`src/rtl/hex_scroll_pkg.sv`:
```
// Shared constants for the hex character scroller: 2-bit character codes
// and their active-low 7-segment patterns (bit0 = segment a, 0 = lit).
package hex_scroll_pkg;

    localparam logic [1:0] CH_D     = 2'b00;
    localparam logic [1:0] CH_E     = 2'b01;
    localparam logic [1:0] CH_2     = 2'b10;
    localparam logic [1:0] CH_BLANK = 2'b11;

    localparam logic [6:0] SEG_D   = 7'b0100001;
    localparam logic [6:0] SEG_E   = 7'b0000110;
    localparam logic [6:0] SEG_2   = 7'b0100100;
    localparam logic [6:0] SEG_OFF = 7'b1111111;

endpackage

```
`src/rtl/char7seg.sv`:
```
// Single-digit decoder: 2-bit character code to active-low 7-segment pattern.
// Purely combinational; one instance per display digit.
module char7seg
    import hex_scroll_pkg::*;
(
    input  logic [1:0] code,
    output logic [6:0] seg
);

    // Map each character code to its segment pattern; anything else stays dark.
    always_comb begin
        seg = SEG_OFF;
        case (code)
            CH_D:     seg = SEG_D;
            CH_E:     seg = SEG_E;
            CH_2:     seg = SEG_2;
            CH_BLANK: seg = SEG_OFF;
            default:  seg = SEG_OFF;
        endcase
    end

endmodule

```
`src/rtl/hex_char_scroller.sv`:
```
// Board-level scroller: holds N_DIGITS 2-bit characters, rotates them one
// digit per divided-clock tick and drives N_DIGITS active-low 7-seg displays.
// Optional macro HEX_SCROLL_BIDIR_EN adds the dir port (0 = left, 1 = right);
// without it rotation is always left.
module hex_char_scroller
    import hex_scroll_pkg::*;
#(
    parameter int N_DIGITS = 6,
    parameter int TICK_DIV = 50_000_000
)
(
    input  logic                          CLOCK_50,
    input  logic                          RESET,
    input  logic [2*N_DIGITS-1:0]         pattern,
    input  logic                          load,
    input  logic                          run,
`ifdef HEX_SCROLL_BIDIR_EN
    input  logic                          dir,
`endif
    output logic [7*N_DIGITS-1:0]         HEX,
    output logic [$clog2(N_DIGITS)-1:0]   pos
);

    localparam int SW    = 2 * N_DIGITS;
    localparam int POS_W = $clog2(N_DIGITS);
    localparam logic [POS_W-1:0] POS_LAST = POS_W'(N_DIGITS - 1);

    logic [SW-1:0] slots;
    logic          tick;
    logic          rot_right;

`ifdef HEX_SCROLL_BIDIR_EN
    assign rot_right = dir;
`else
    assign rot_right = 1'b0;
`endif

    generate
        if (TICK_DIV == 1) begin : g_nodiv
            assign tick = run;
        end else begin : g_div
            localparam int CNT_W = $clog2(TICK_DIV);
            localparam logic [CNT_W-1:0] CNT_LAST = CNT_W'(TICK_DIV - 1);

            logic [CNT_W-1:0] cnt;

            assign tick = run && (cnt == CNT_LAST);

            // Divider: counts only while running, holds otherwise, restarts on load/tick.
            always_ff @(posedge CLOCK_50) begin
                if (RESET || load) begin
                    cnt <= '0;
                end else if (tick) begin
                    cnt <= '0;
                end else if (run) begin
                    cnt <= cnt + CNT_W'(1);
                end
            end
        end
    endgenerate

    // Character slots and rotation offset: reset blanks, load wins over a tick.
    always_ff @(posedge CLOCK_50) begin
        if (RESET) begin
            slots <= '1;
            pos   <= '0;
        end else if (load) begin
            slots <= pattern;
            pos   <= '0;
        end else if (tick) begin
            if (rot_right) begin
                slots <= {slots[1:0], slots[SW-1:2]};
                pos   <= (pos == '0) ? POS_LAST : pos - POS_W'(1);
            end else begin
                slots <= {slots[SW-3:0], slots[SW-1:SW-2]};
                pos   <= (pos == POS_LAST) ? '0 : pos + POS_W'(1);
            end
        end
    end

    generate
        for (genvar i = 0; i < N_DIGITS; i++) begin : g_digit
            char7seg u_dec (
                .code (slots[2*i+1:2*i]),
                .seg  (HEX[7*i+6:7*i])
            );
        end
    endgenerate

endmodule

```
`config.mk`:
```
export PLATFORM = ihp-sg13g2
export DESIGN_NAME = hex_char_scroller
export DESIGN_NICKNAME = d
export VERILOG_FILES = /design/src/rtl/hex_scroll_pkg.sv /design/src/rtl/char7seg.sv /design/src/rtl/hex_char_scroller.sv
export SDC_FILE = /design/constraint.sdc
export NUM_CORES = 1
export LEC_CHECK = 0
export BUFFER_PORTS_ARGS = -buffer_cell sg13g2_buf_2
export CAP_MARGIN = 25
export CORE_MARGIN = 20
export CORE_UTILIZATION = 45
export DETAILED_ROUTE_END_ITERATION = 7
export PLACE_DENSITY_LB_ADDON = 0.05
export SLEW_MARGIN = 0
export SYNTH_ARGS = -nofsm -noshare
export SYNTH_HDL_FRONTEND = slang
export SYNTH_HIERARCHICAL = 1
export SYNTH_SLANG_ARGS = --single-unit
```
`constraint.sdc`:
```
create_clock -name CLOCK_50 -period 1.3 [get_ports CLOCK_50]
set_input_delay 0.26 -clock CLOCK_50 [delete_from_list [all_inputs] [get_ports CLOCK_50]]
set_output_delay 0.26 -clock CLOCK_50 [all_outputs]
set_load 0.02 [all_outputs]
```
; ---- After elaboration in Yosys (flattened, before gate mapping)
; Index checks and enable logic that the tools add are counted.
[classes]
add_sub_neg = 2
multipliers = 0
div = 0
n_lt_le_gt_ge = 0
eq_ne = 20
n_shift = 0
muxes = 9
bitwise = 0
n_reduce_logical = 11
[op_table]
columns = operator, count
row1 = 7-bit one-hot mux with 4 select lines, 6
row2 = "26-bit by 1-bit adder with 26-bit output, second input constant", 1
row3 = "26-bit == test, second input constant", 1
row4 = "2-bit == test, second input constant", 12
row5 = 12-bit 2-to-1 mux, 2
row6 = "2-bit by 1-bit == test with 1-bit output, second input constant", 6
row7 = 2-bit zero test, 6
row8 = 2-bit OR reduction, 2
row9 = "3-bit by 1-bit adder with 3-bit output, second input constant", 1
row10 = "3-bit == test, second input constant", 1
row11 = 3-bit 2-to-1 mux, 1
row12 = 2-bit nonzero test, 1
row13 = 1-bit logical AND, 1
row14 = 1-bit logical OR, 1
[word_totals]
regBits = 41
latchBits = 0
mem_bits_rw = 0
mem_bits_ro = 0
inputBits = 16
output_inout_bits = 45
elab_cells = 45
n_memories = 0

; ---- Logic depth before layout (Yosys ltp)
; Gate-level depths: netlist (run 1).
[logic_depth]
ltp_word = 4
mapped_depth = 6
depth_no_buf = 5

; ---- Modules after synthesis
; The synthesis (run 1) kept the hierarchy.
[by_module_without_submodules]
columns = module, n_inst, cells_each, area_per_inst_um2, seq_area_each_um2
row1 = hex_char_scroller, 1, 222, 3888.2, 2008.5
row2 = char7seg, 6, 7, 63.5, 0.0

; ---- Least setup slack after synthesis (run 1)
; Ideal clock, no wire load.
[synth_path]
path_type = input to register
start = input port run
end = register pos[2]
setup_ns = 0.124
arrival_time_ns = 1.093
required_time_ns = 1.176
setup_slack_ns = 0.082
path_stages = 6
path_buffers = 1
cell_sequence = nand4_1 nor2_2 and4_1 buf_8 nand4_1 a21oi_1
[synth_between]
elab_chain_cells = 1
[synth_lines]
columns = item, line_no
row1 = start: declaration, hex_char_scroller.sv:16  ; input logic run,
row2 = 1-bit logical AND, hex_char_scroller.sv:47  ; assign tick = run && (cnt == CNT_LAST);
row3 = end signal: assignment, hex_char_scroller.sv:73  ; pos <= (pos == '0) ? POS_LAST : pos - POS_W'(1);
row4 = end signal: assignment, hex_char_scroller.sv:76  ; pos <= (pos == POS_LAST) ? '0 : pos + POS_W'(1);
row5 = end: declaration, hex_char_scroller.sv:21  ; output logic [$clog2(N_DIGITS)-1:0] pos
; Every way passes these cells.
; A chain may end at the register's enable or synchronous reset.

; ---- Worst setup path after layout (run 1)
[layout_path]
start = register g_div.cnt[11]
end = register slots[4]
[layout_between]
elab_chain_cells = 3
[layout_lines]
columns = item, line_no
row1 = start: declaration, hex_char_scroller.sv:45  ; logic [CNT_W-1:0] cnt;
row2 = start signal: assignment, hex_char_scroller.sv:56  ; cnt <= cnt + CNT_W'(1);
row3 = 26-bit == test, hex_char_scroller.sv:47
row4 = 1-bit logical AND, hex_char_scroller.sv:47
row5 = 2-bit nonzero test (no source line), --
row6 = end signal: assignment, hex_char_scroller.sv:68  ; slots <= pattern;
row7 = end signal: assignment, hex_char_scroller.sv:72  ; slots <= {slots[1:0], slots[SW-1:2]};
row8 = end signal: assignment, hex_char_scroller.sv:75  ; slots <= {slots[SW-3:0], slots[SW-1:SW-2]};
row9 = end: declaration, hex_char_scroller.sv:28  ; logic [SW-1:0] slots;
; Every way passes these cells.

==> flow_metrics.env, run 1 <==
export IMPL_critPathKind="reg2reg"
export IMPL_cts_root_buf="buf_4"
export IMPL_powerDensity_nw_per_um2=476
export IMPL_final_cell_area_um2=5320
export IMPL_syn_to_final_growth_pct=24.5
export IMPL_path_cells="nor4_1, and4_1, and4_1, buf_8, buf_2, nor2b_1, a221oi_1"
export IMPL_gr_total_overflow=0
export IMPL_finalSetupViolations=0
export IMPL_drive_above_1_share=0.223
export IMPL_io_pins=61
export IMPL_die_h_um=137
export IMPL_synth_warnings=9
export IMPL_ir_drop_mv=3.28
export IMPL_rsz0062_at_grt="true"
export IMPL_power_w=0.00253
export IMPL_slowest_stage="and4_1"
export IMPL_fill_cells=537
export IMPL_crit_fanout=8
export IMPL_grt_antenna_before_repair=0
export IMPL_drc=0
export IMPL_max_slew_margin=0.909
export IMPL_clk_pin_slew_ns=0.05
export IMPL_path_buf_inv=2
export IMPL_crit_path_frequent_cell="and4_1"
export IMPL_drtPass1Iterations=4
export IMPL_busiest_layer="Metal2"
export IMPL_netlist_instances=264
export IMPL_portBuffers=60
export IMPL_grtUsageTotal=0.0580
export IMPL_n_tap_cell=0
export IMPL_numClockSinks=41
export IMPL_wire_per_inst_um=20.1
export IMPL_yosysTopAreaCell="dfrbpq_1"
export IMPL_floorplan_rows=25
export IMPL_layout_common_cells="66 x buf_2, 41 x tiehi, 39 x dfrbpq_1"
export IMPL_multi_input_area_um2=1970
export IMPL_die_w_um=137
export IMPL_use_metal2=0.147
export IMPL_worstSkewPairLatency_ns=0.23
export IMPL_critPathMaxStageDelay_ns=0.21
export IMPL_synth_comb_area_leader="simple AND/OR/NAND/NOR gates"
export IMPL_placed_area_um2=5120
export IMPL_drv_fanout=0
export IMPL_first_global_vias=2022
export IMPL_cp_required_ns=1.39
export IMPL_clockBufferDepth=2
export IMPL_drt_iter0_drc=105
export IMPL_cts_tree="done"
export IMPL_final_common_cell="buf_2"
export IMPL_start_util=0.466
export IMPL_skew_ns=0.00446
export IMPL_drtAntennaViolNets=0
export IMPL_synth_top_area_share=0.470
export IMPL_synth_cell_types=29
export IMPL_grt_use_metal3=0.0920
export IMPL_grt_pass1_wl_mm=12.4
export IMPL_startpoint_type="register"
export IMPL_crit_arrival_ns=1.30
export IMPL_drv_cap=0
export IMPL_dp_hpwl_mm=6.21
export IMPL_finalCritPeriodShare=0.931
export IMPL_h_tree_depth=3
export IMPL_setup_ws_ns=0.0903
export IMPL_synth_area_per_cell_um2=16.2
export IMPL_synth_area_mux_share=0
export IMPL_register_area_um2=2010
export IMPL_holdBufCountCts=0
export IMPL_cp_end_kind="register"
export IMPL_yosys_register_bits=41
export IMPL_dieArea_um2=18900
export IMPL_synth_compound_area_frac=0.0548
export IMPL_dp_slack_ns=0.00591
export IMPL_core_area_um2=9160
export IMPL_vias=1987
export IMPL_critical_path_top_delay_family="simple AND/OR/NAND/NOR gates"
export IMPL_cts_buffers=9
export IMPL_hold_class="in2reg"
export IMPL_grt_max_degree=9
export IMPL_leakage_nw=257
export IMPL_fin_hold_ws_ns=0.223
export IMPL_tightestPinTransition_ns=0.229
export IMPL_use_metal4=0
export IMPL_synth_area_um2=4270
export IMPL_period_needed_ns=1.21
export IMPL_diodes=0
export IMPL_synth_seq_area_share=0.470
export IMPL_drv_slew=0
export IMPL_vias_per_cell=5.20
export IMPL_fmax_mhz=827
export IMPL_synthTopCellsByArea="dfrbpq_1 47%, xor2_1 6.1%, nor2b_1 5.7%, nor2_1 5.3%, xnor2_1 4.8%"
export IMPL_synth_simple_area_share=0.297
export IMPL_finalHoldViolCount=0
export IMPL_fin_util=0.580
export IMPL_nets=393
export IMPL_gp_congestion=0.588
export IMPL_wirelength_mm=7.69
export IMPL_status="finished clean"
export IMPL_synthXorXnorAreaFrac=0.109
## state kept, by name, indices dropped and copies added (netlist names)
register and flops:
g_div.cnt 26, pos 3, slots 12
## layer usage
metal   vias to the layer above  wire length [um]
Metal2                      848              4180
Metal3                       33              3340
Metal1                     1106                 -
Metal4                        0               169
Metal5                        -                 0
## where the power goes
| group | internal, W | switching, W |
|---|---|---|
| sequential | 0.00169 | 0.0000188 |
| combinational | 0.000106 | 0.000143 |
| clock | 0.000270 | 0.000301 |
| total | 0.00207 | 0.000463 |
## final timing paths
| kind | slack (ns) | end | startpoint | cells past startpoint |
|---|---|---|---|---|
| max | 0.09 | slots[4]$_SDFFE_PP1P_ | g_div.cnt[11]$_SDFFE_PP0P_ | 7 |
| min | 0.22 | slots[11]$_SDFFE_PP1P_ | pattern[11] | 3 |
| max reg2reg | 0.09 | slots[4]$_SDFFE_PP1P_ | g_div.cnt[11]$_SDFFE_PP0P_ | 7 |
| min reg2reg | 0.33 | g_div.cnt[24]$_SDFFE_PP0P_ | g_div.cnt[24]$_SDFFE_PP0P_ | 2 |
## synthesized netlist by cell type
cell and n:
a21o_1 1, a21oi_1 3, a221oi_1 12, a22oi_1 1
and2_1 11, and3_1 1, and4_1 5, buf_1 24
buf_2 1, buf_4 1, buf_8 3, dfrbpq_1 41
inv_1 3, nand2_1 11, nand2b_1 7, nand2b_2 1
nand3_1 8, nand4_1 13, nor2_1 31, nor2_2 1
nor2b_1 27, nor3_1 15, nor4_1 1, nor4_2 1
o21ai_1 1, or2_1 7, tiehi 1, xnor2_1 14
xor2_1 18
## per-stage QoR
step,instances,TNS [ns]
2_1_floorplan,304,0
3_3_place_gp,364,0
3_5_place_dp,364,0
4_1_cts,380,0
5_1_grt,382,-0.000397
6_report,382,0
## worst min-delay path: cells and delay by family
family | cells | cell delay (ns)
buffers and inverters | 2 | 0.09
AOI/OAI and AO/OA | 1 | 0.07
## timing repair
item,CTS,global route
setup buffers,0,2
gates resized for setup,0,3
setup endpoints to repair,0,14
## kinds of logic after synthesis
group	Yosys count
and+or+nand+nor	140
other	1
xor gates and xnor gates	32
AOI/OAI and AO/OA	18
DFF	41
buffers and inverters	32
## cell type report
class / count / share of cell area
Clock inverter: 7 / 0.00717
Inverter: 3 / 0.00307
Timing Repair Buffer: 91 / 0.160
Clock buffer: 9 / 0.0246
Tie cell: 41 / 0.0560
Multi-Input combinational cell: 190 / 0.370
Sequential cell: 41 / 0.378
No activity file was read; power rests on OpenSTA's default activity.
==> run 2: changes to the inputs <==
Settings changed: PLACE_DENSITY set to 0.72, PLACE_DENSITY_LB_ADDON 0.05 to not set.
==> flow_metrics.env, run 2 (same netlist as run 1, synthesis figures left out) <==
export IMPL_status="finished clean"
export IMPL_dieArea_um2=18900
export IMPL_cts_root_buf="buf_4"
export IMPL_syn_to_final_growth_pct=26.2
export IMPL_r2r_end="pos[2]$_SDFFE_PP0P_"
export IMPL_drv_fanout=0
export IMPL_max_slew_margin=0.903
export IMPL_cp_required_ns=1.40
export IMPL_max_flop_register="g_div.cnt"
export IMPL_busiest_layer="Metal2"
export IMPL_drtAntennaViolNets=0
export IMPL_holdPathStages=3
export IMPL_finalCritPeriodShare=0.952
export IMPL_combPwrFrac=0.101
export IMPL_final_cell_area_um2=5390
export IMPL_n_tap_cell=0
export IMPL_h_tree_depth=3
export IMPL_clk_pin_slew_ns=0.05
export IMPL_critPathMaxStageDelay_ns=0.22
export IMPL_min_to="slots[11]$_SDFFE_PP1P_"
export IMPL_drv_cap=0
export IMPL_slowest_stage="and4_1"
export IMPL_r2r_cells=7
export IMPL_crit_fanout=5
export IMPL_leakage_nw=258
export IMPL_swShare=0.184
export IMPL_fill_cells=525
export IMPL_placed_area_um2=5190
export IMPL_core_area_um2=9160
export IMPL_power_switching_w=0.000468
export IMPL_drtPass1Iterations=4
export IMPL_grt_pass1_wl_mm=12.9
export IMPL_pwr_share_clk=0.225
export IMPL_gr_total_overflow=0
export IMPL_fmax_mhz=808
export IMPL_floorplan_rows=25
export IMPL_final_common_cell="buf_2"
export IMPL_numClockSinks=41
export IMPL_ff2ff_setup_slack_ns=0.06
export IMPL_drive_above_1_share=0.212
export IMPL_drc=0
export IMPL_p_seq_frac=0.674
export IMPL_wirelength_mm=8.06
export IMPL_crit_arrival_ns=1.34
export IMPL_finalHoldViolCount=0
export IMPL_period_needed_ns=1.24
export IMPL_clockBufferDepth=2
export IMPL_io_pins=61
export IMPL_use_metal2=0.164
export IMPL_finalSetupViolations=0
export IMPL_use_metal4=0
export IMPL_path_cells="buf_1, nor2_1, and4_1, and4_1, buf_1, nand4_1, a21oi_1"
export IMPL_hold_class="in2reg"
export IMPL_start_util=0.466
export IMPL_metal2_length_mm=4.65
export IMPL_grt_max_degree=9
export IMPL_ir_drop_mv=5.51
export IMPL_largest_reg_flops=26
export IMPL_metal3_length_mm=3.21
export IMPL_dr_wl_metal4_um=200
export IMPL_grtUsageTotal=0.0603
export IMPL_die_h_um=137
export IMPL_cts_tree="done"
export IMPL_first_global_vias=2055
export IMPL_grt_antenna_before_repair=0
export IMPL_worstSkewPairLatency_ns=0.23
export IMPL_wire_per_inst_um=20.6
export IMPL_dp_hpwl_mm=6.41
export IMPL_grt_use_metal3=0.0868
export IMPL_startpoint_type="register"
export IMPL_nets=402
export IMPL_setup_tns_ns=0
export IMPL_hp_start="pattern[11]"
export IMPL_portBuffers=60
export IMPL_critical_path_top_delay_family="simple AND/OR/NAND/NOR gates"
export IMPL_skew_ns=0.00625
export IMPL_rsz0062_at_grt="true"
export IMPL_r2r_start="g_div.cnt[8]$_SDFFE_PP0P_"
export IMPL_p_int_w=0.00207
export IMPL_cp_end_kind="register"
export IMPL_cts_buffers=9
export IMPL_vias_per_cell=5.15
export IMPL_drt_iter0_drc=106
export IMPL_critPathKind="reg2reg"
export IMPL_gp_congestion=0.579
export IMPL_diodes=0
export IMPL_drv_slew=0
export IMPL_layout_common_cells="65 x buf_2, 41 x tiehi, 40 x dfrbpq_1"
export IMPL_die_w_um=137
export IMPL_vias=2014
export IMPL_reg_largest_list="g_div.cnt: 26 flops, slots: 12 flops, pos: 3 flops"
export IMPL_path_buf_inv=2
export IMPL_powerDensity_nw_per_um2=471
export IMPL_tightestPinTransition_ns=0.243
==> run 2: what timing repair did <==
| item | in CTS | in global routing |
|---|---|---|
| gates resized for setup | 0 | 4 |
| hold buffers | 0 | 0 |
| endpoints found under the setup margin | 0 | 8 |
| setup buffers | 0 | 3 |
==> run 2: per-layer routing <==
metal,up-vias,part of all wire
Metal4,0,0.025
Metal3,30,0.40
Metal5,-,0
Metal1,1124,-
Metal2,860,0.58
==> run 2: how the worst max path moves through the flow <==
| stage | startpoint | to | slack, ns | depth (start not counted) |
|---|---|---|---|---|
| CTS | g_div.cnt[10]$_SDFFE_PP0P_ | pos[2]$_SDFFE_PP0P_ | 0.02 | 6 |
| global route | g_div.cnt[7]$_SDFFE_PP0P_ | g_div.cnt[22]$_SDFFE_PP0P_ | -0.03 | 7 |
| finish | g_div.cnt[8]$_SDFFE_PP0P_ | pos[2]$_SDFFE_PP0P_ | 0.06 | 7 |
| detailed placement | run | pos[2]$_SDFFE_PP0P_ | -0.03 | 8 |
| global placement | run | pos[2]$_SDFFE_PP0P_ | -0.0005 | 8 |
| floorplan | run | pos[2]$_SDFFE_PP0P_ | 0.08 | 6 |
==> run 2: area by class of cell <==
cell class	count	area [um^2]	area share
multi-input combinational	190	1970	0.365
clock buffer	9	131	0.0243
sequential	41	2010	0.373
clock inverter	7	38.1	0.00707
timing repair buffer	100	925	0.172
inverter	3	16.3	0.00303
tie	41	298	0.0552
==> run 2: per-stage QoR <==
stage	setup WS [ns]	hold WS, ns	power, W	instances	utilization
CTS	0.0166	0.215	0.00256	388	0.585
detailed placement	-0.0311	0.325	0.00199	372	0.566
finish	0.0625	0.224	0.00254	391	0.588
global placement	-0.000550	0.320	0.00198	372	0.566
global route	-0.0316	0.207	0.00264	391	0.588
floorplan	0.0822	0.293	0.00189	304	-
==> run 2: worst register-to-register path, stage by stage, from the launching register on <==
cell and delay (ns):
dfrbpq_1 0.18, buf_1 0.08, nor2_1 0.06, and4_1 0.20, and4_1 0.22, buf_1 0.14, nand4_1 0.14, a21oi_1 0.09
==> run 2: power by group through the flow <==
stage               Clock [W]  Combinational [W]  Sequential [W]
global placement            0           0.000253         0.00173
global route         0.000647           0.000279         0.00171
floorplan                   0           0.000163         0.00173
detailed placement          0           0.000256         0.00173
finish               0.000571           0.000256         0.00171
CTS                  0.000592           0.000257         0.00171
==> run 3: changes to the inputs <==
Settings changed: REMOVE_ABC_BUFFERS set to 1.
==> flow_metrics.env, run 3 (same netlist as run 1, synthesis figures left out) <==
export IMPL_largest_reg_flops=26
export IMPL_wire_per_inst_um=21.2
export IMPL_fmax_mhz=813
export IMPL_dp_hpwl_mm=6.50
export IMPL_drtPass1Iterations=4
export IMPL_min_to="slots[11]$_SDFFE_PP1P_"
export IMPL_drt_iter0_drc=80
export IMPL_crit_arrival_ns=1.30
export IMPL_hp_start="pattern[11]"
export IMPL_cp_end_kind="register"
export IMPL_drv_fanout=0
export IMPL_final_common_cell="buf_2"
export IMPL_gr_total_overflow=0
export IMPL_metal2_length_mm=4.28
export IMPL_period_needed_ns=1.23
export IMPL_powerDensity_nw_per_um2=476
export IMPL_wirelength_mm=8.07
export IMPL_dp_cells=364
export IMPL_drtAntennaViolNets=0
export IMPL_cp_required_ns=1.37
export IMPL_hold_class="in2reg"
export IMPL_final_cell_area_um2=5330
export IMPL_status="finished clean"
export IMPL_ff2ff_setup_slack_ns=0.07
export IMPL_dr_wl_metal4_um=127
export IMPL_start_util=0.466
export IMPL_vias=1986
export IMPL_setup_ws_ns=0.0695
export IMPL_diodes=0
export IMPL_ir_drop_mv=5.48
export IMPL_holdBufCountCts=0
export IMPL_r2r_end="slots[2]$_SDFFE_PP1P_"
export IMPL_nets=392
export IMPL_finalSetupViolations=0
export IMPL_cts_root_buf="buf_4"
export IMPL_grt_antenna_before_repair=0
export IMPL_fin_cells=381
export IMPL_leakage_nw=260
export IMPL_grtUsageTotal=0.0580
export IMPL_finalHoldViolCount=0
export IMPL_metal3_length_mm=3.66
export IMPL_n_tap_cell=0
export IMPL_gp_congestion=0.598
export IMPL_clockBufferDepth=2
export IMPL_grt_max_degree=9
export IMPL_numClockSinks=41
export IMPL_startpoint_type="register"
export IMPL_clk_pin_slew_ns=0.05
export IMPL_io_pins=61
export IMPL_cts_tree="done"
export IMPL_placed_area_um2=5120
export IMPL_r2r_start="g_div.cnt[14]$_SDFFE_PP0P_"
export IMPL_drc=0
export IMPL_critPathKind="reg2reg"
export IMPL_layout_common_cells="66 x buf_2, 41 x dfrbpq_1, 41 x tiehi"
export IMPL_holdPathStages=3
export IMPL_max_flop_register="g_div.cnt"
export IMPL_drv_slew=0
export IMPL_crit_fanout=8
export IMPL_drive_above_1_share=0.223
export IMPL_rsz0062_at_grt="true"
export IMPL_dieArea_um2=18900
export IMPL_vias_per_cell=5.21
export IMPL_die_w_um=137
export IMPL_syn_to_final_growth_pct=24.8
export IMPL_die_h_um=137
export IMPL_drv_cap=0
export IMPL_h_tree_depth=3
export IMPL_skew_ns=0.00589
export IMPL_r2r_cells=7
export IMPL_portBuffers=60
export IMPL_cts_buffers=9
export IMPL_finalCritPeriodShare=0.947
export IMPL_core_area_um2=9160
export IMPL_fin_hold_ws_ns=0.208
export IMPL_first_global_vias=1987
export IMPL_tightestPinTransition_ns=0.269
export IMPL_max_slew_margin=0.893
export IMPL_worstSkewPairLatency_ns=0.23
export IMPL_reg_largest_list="g_div.cnt: 26 flops, slots: 12 flops, pos: 3 flops"
export IMPL_floorplan_rows=25
export IMPL_dp_slack_ns=-0.0179
export IMPL_grt_pass1_wl_mm=12.6
export IMPL_maxUsedRoutingLayer="Metal4"
-- run 3: changes by cell type in the layout (fill, tap and decap cells not counted), sizes merged --
cell / change
buf: -10
-- run 3: repair_timing --
action,in CTS,in global routing
pin swaps,0,2
gates resized for setup,1,4
setup endpoints to repair,2,18
setup buffers,0,1
-- run 3: power by group --
part	internal, W	switching [W]
sequential	0.00169	0.0000196
combinational	0.000106	0.000148
clock	0.000271	0.000301
total	0.00207	0.000469
-- run 3: metrics by stage --
step / util / setup TNS, ns / power [W]
6_report: 0.581 / 0 / 0.00254
5_1_grt: 0.581 / -0.0557 / 0.00262
4_1_cts: 0.579 / 0 / 0.00256
3_5_place_dp: 0.559 / -0.0179 / 0.00198
3_3_place_gp: 0.559 / 0 / 0.00198
2_1_floorplan: - / -5.94 / 0.00186
-- run 3: critical path: stages, from the launching register on --
cell and delay [ns]:
dfrbpq_1 0.23, and2_1 0.13, and4_1 0.20, and4_2 0.20, buf_8 0.10, buf_1 0.09, nor2b_1 0.04, a221oi_1 0.10
-- run 3: metal layers --
metal	up-vias	GRT usage
Metal5	-	0
Metal1	1104	-
Metal3	34	0.0924
Metal4	0	0
Metal2	848	0.146
-- run 3: worst max path at each step --
stage	startpoint	end
after floorplan	run	g_div.cnt[0]$_SDFFE_PP0P_
after detailed placement	run	slots[2]$_SDFFE_PP1P_
after global routing	g_div.cnt[10]$_SDFFE_PP0P_	g_div.cnt[21]$_SDFFE_PP0P_
after CTS	g_div.cnt[14]$_SDFFE_PP0P_	slots[2]$_SDFFE_PP1P_
final	g_div.cnt[14]$_SDFFE_PP0P_	slots[2]$_SDFFE_PP1P_
after global placement	run	slots[4]$_SDFFE_PP1P_
-- run 3: area by class of cell --
class / instances / area, um^2
clock inverter: 7 / 38.1
fill: 519 / 3840
timing repair buffer: 90 / 855
tie: 41 / 298
inverter: 3 / 16.3
sequential: 41 / 2010
multi-input combinational: 190 / 1980
clock buffer: 9 / 131
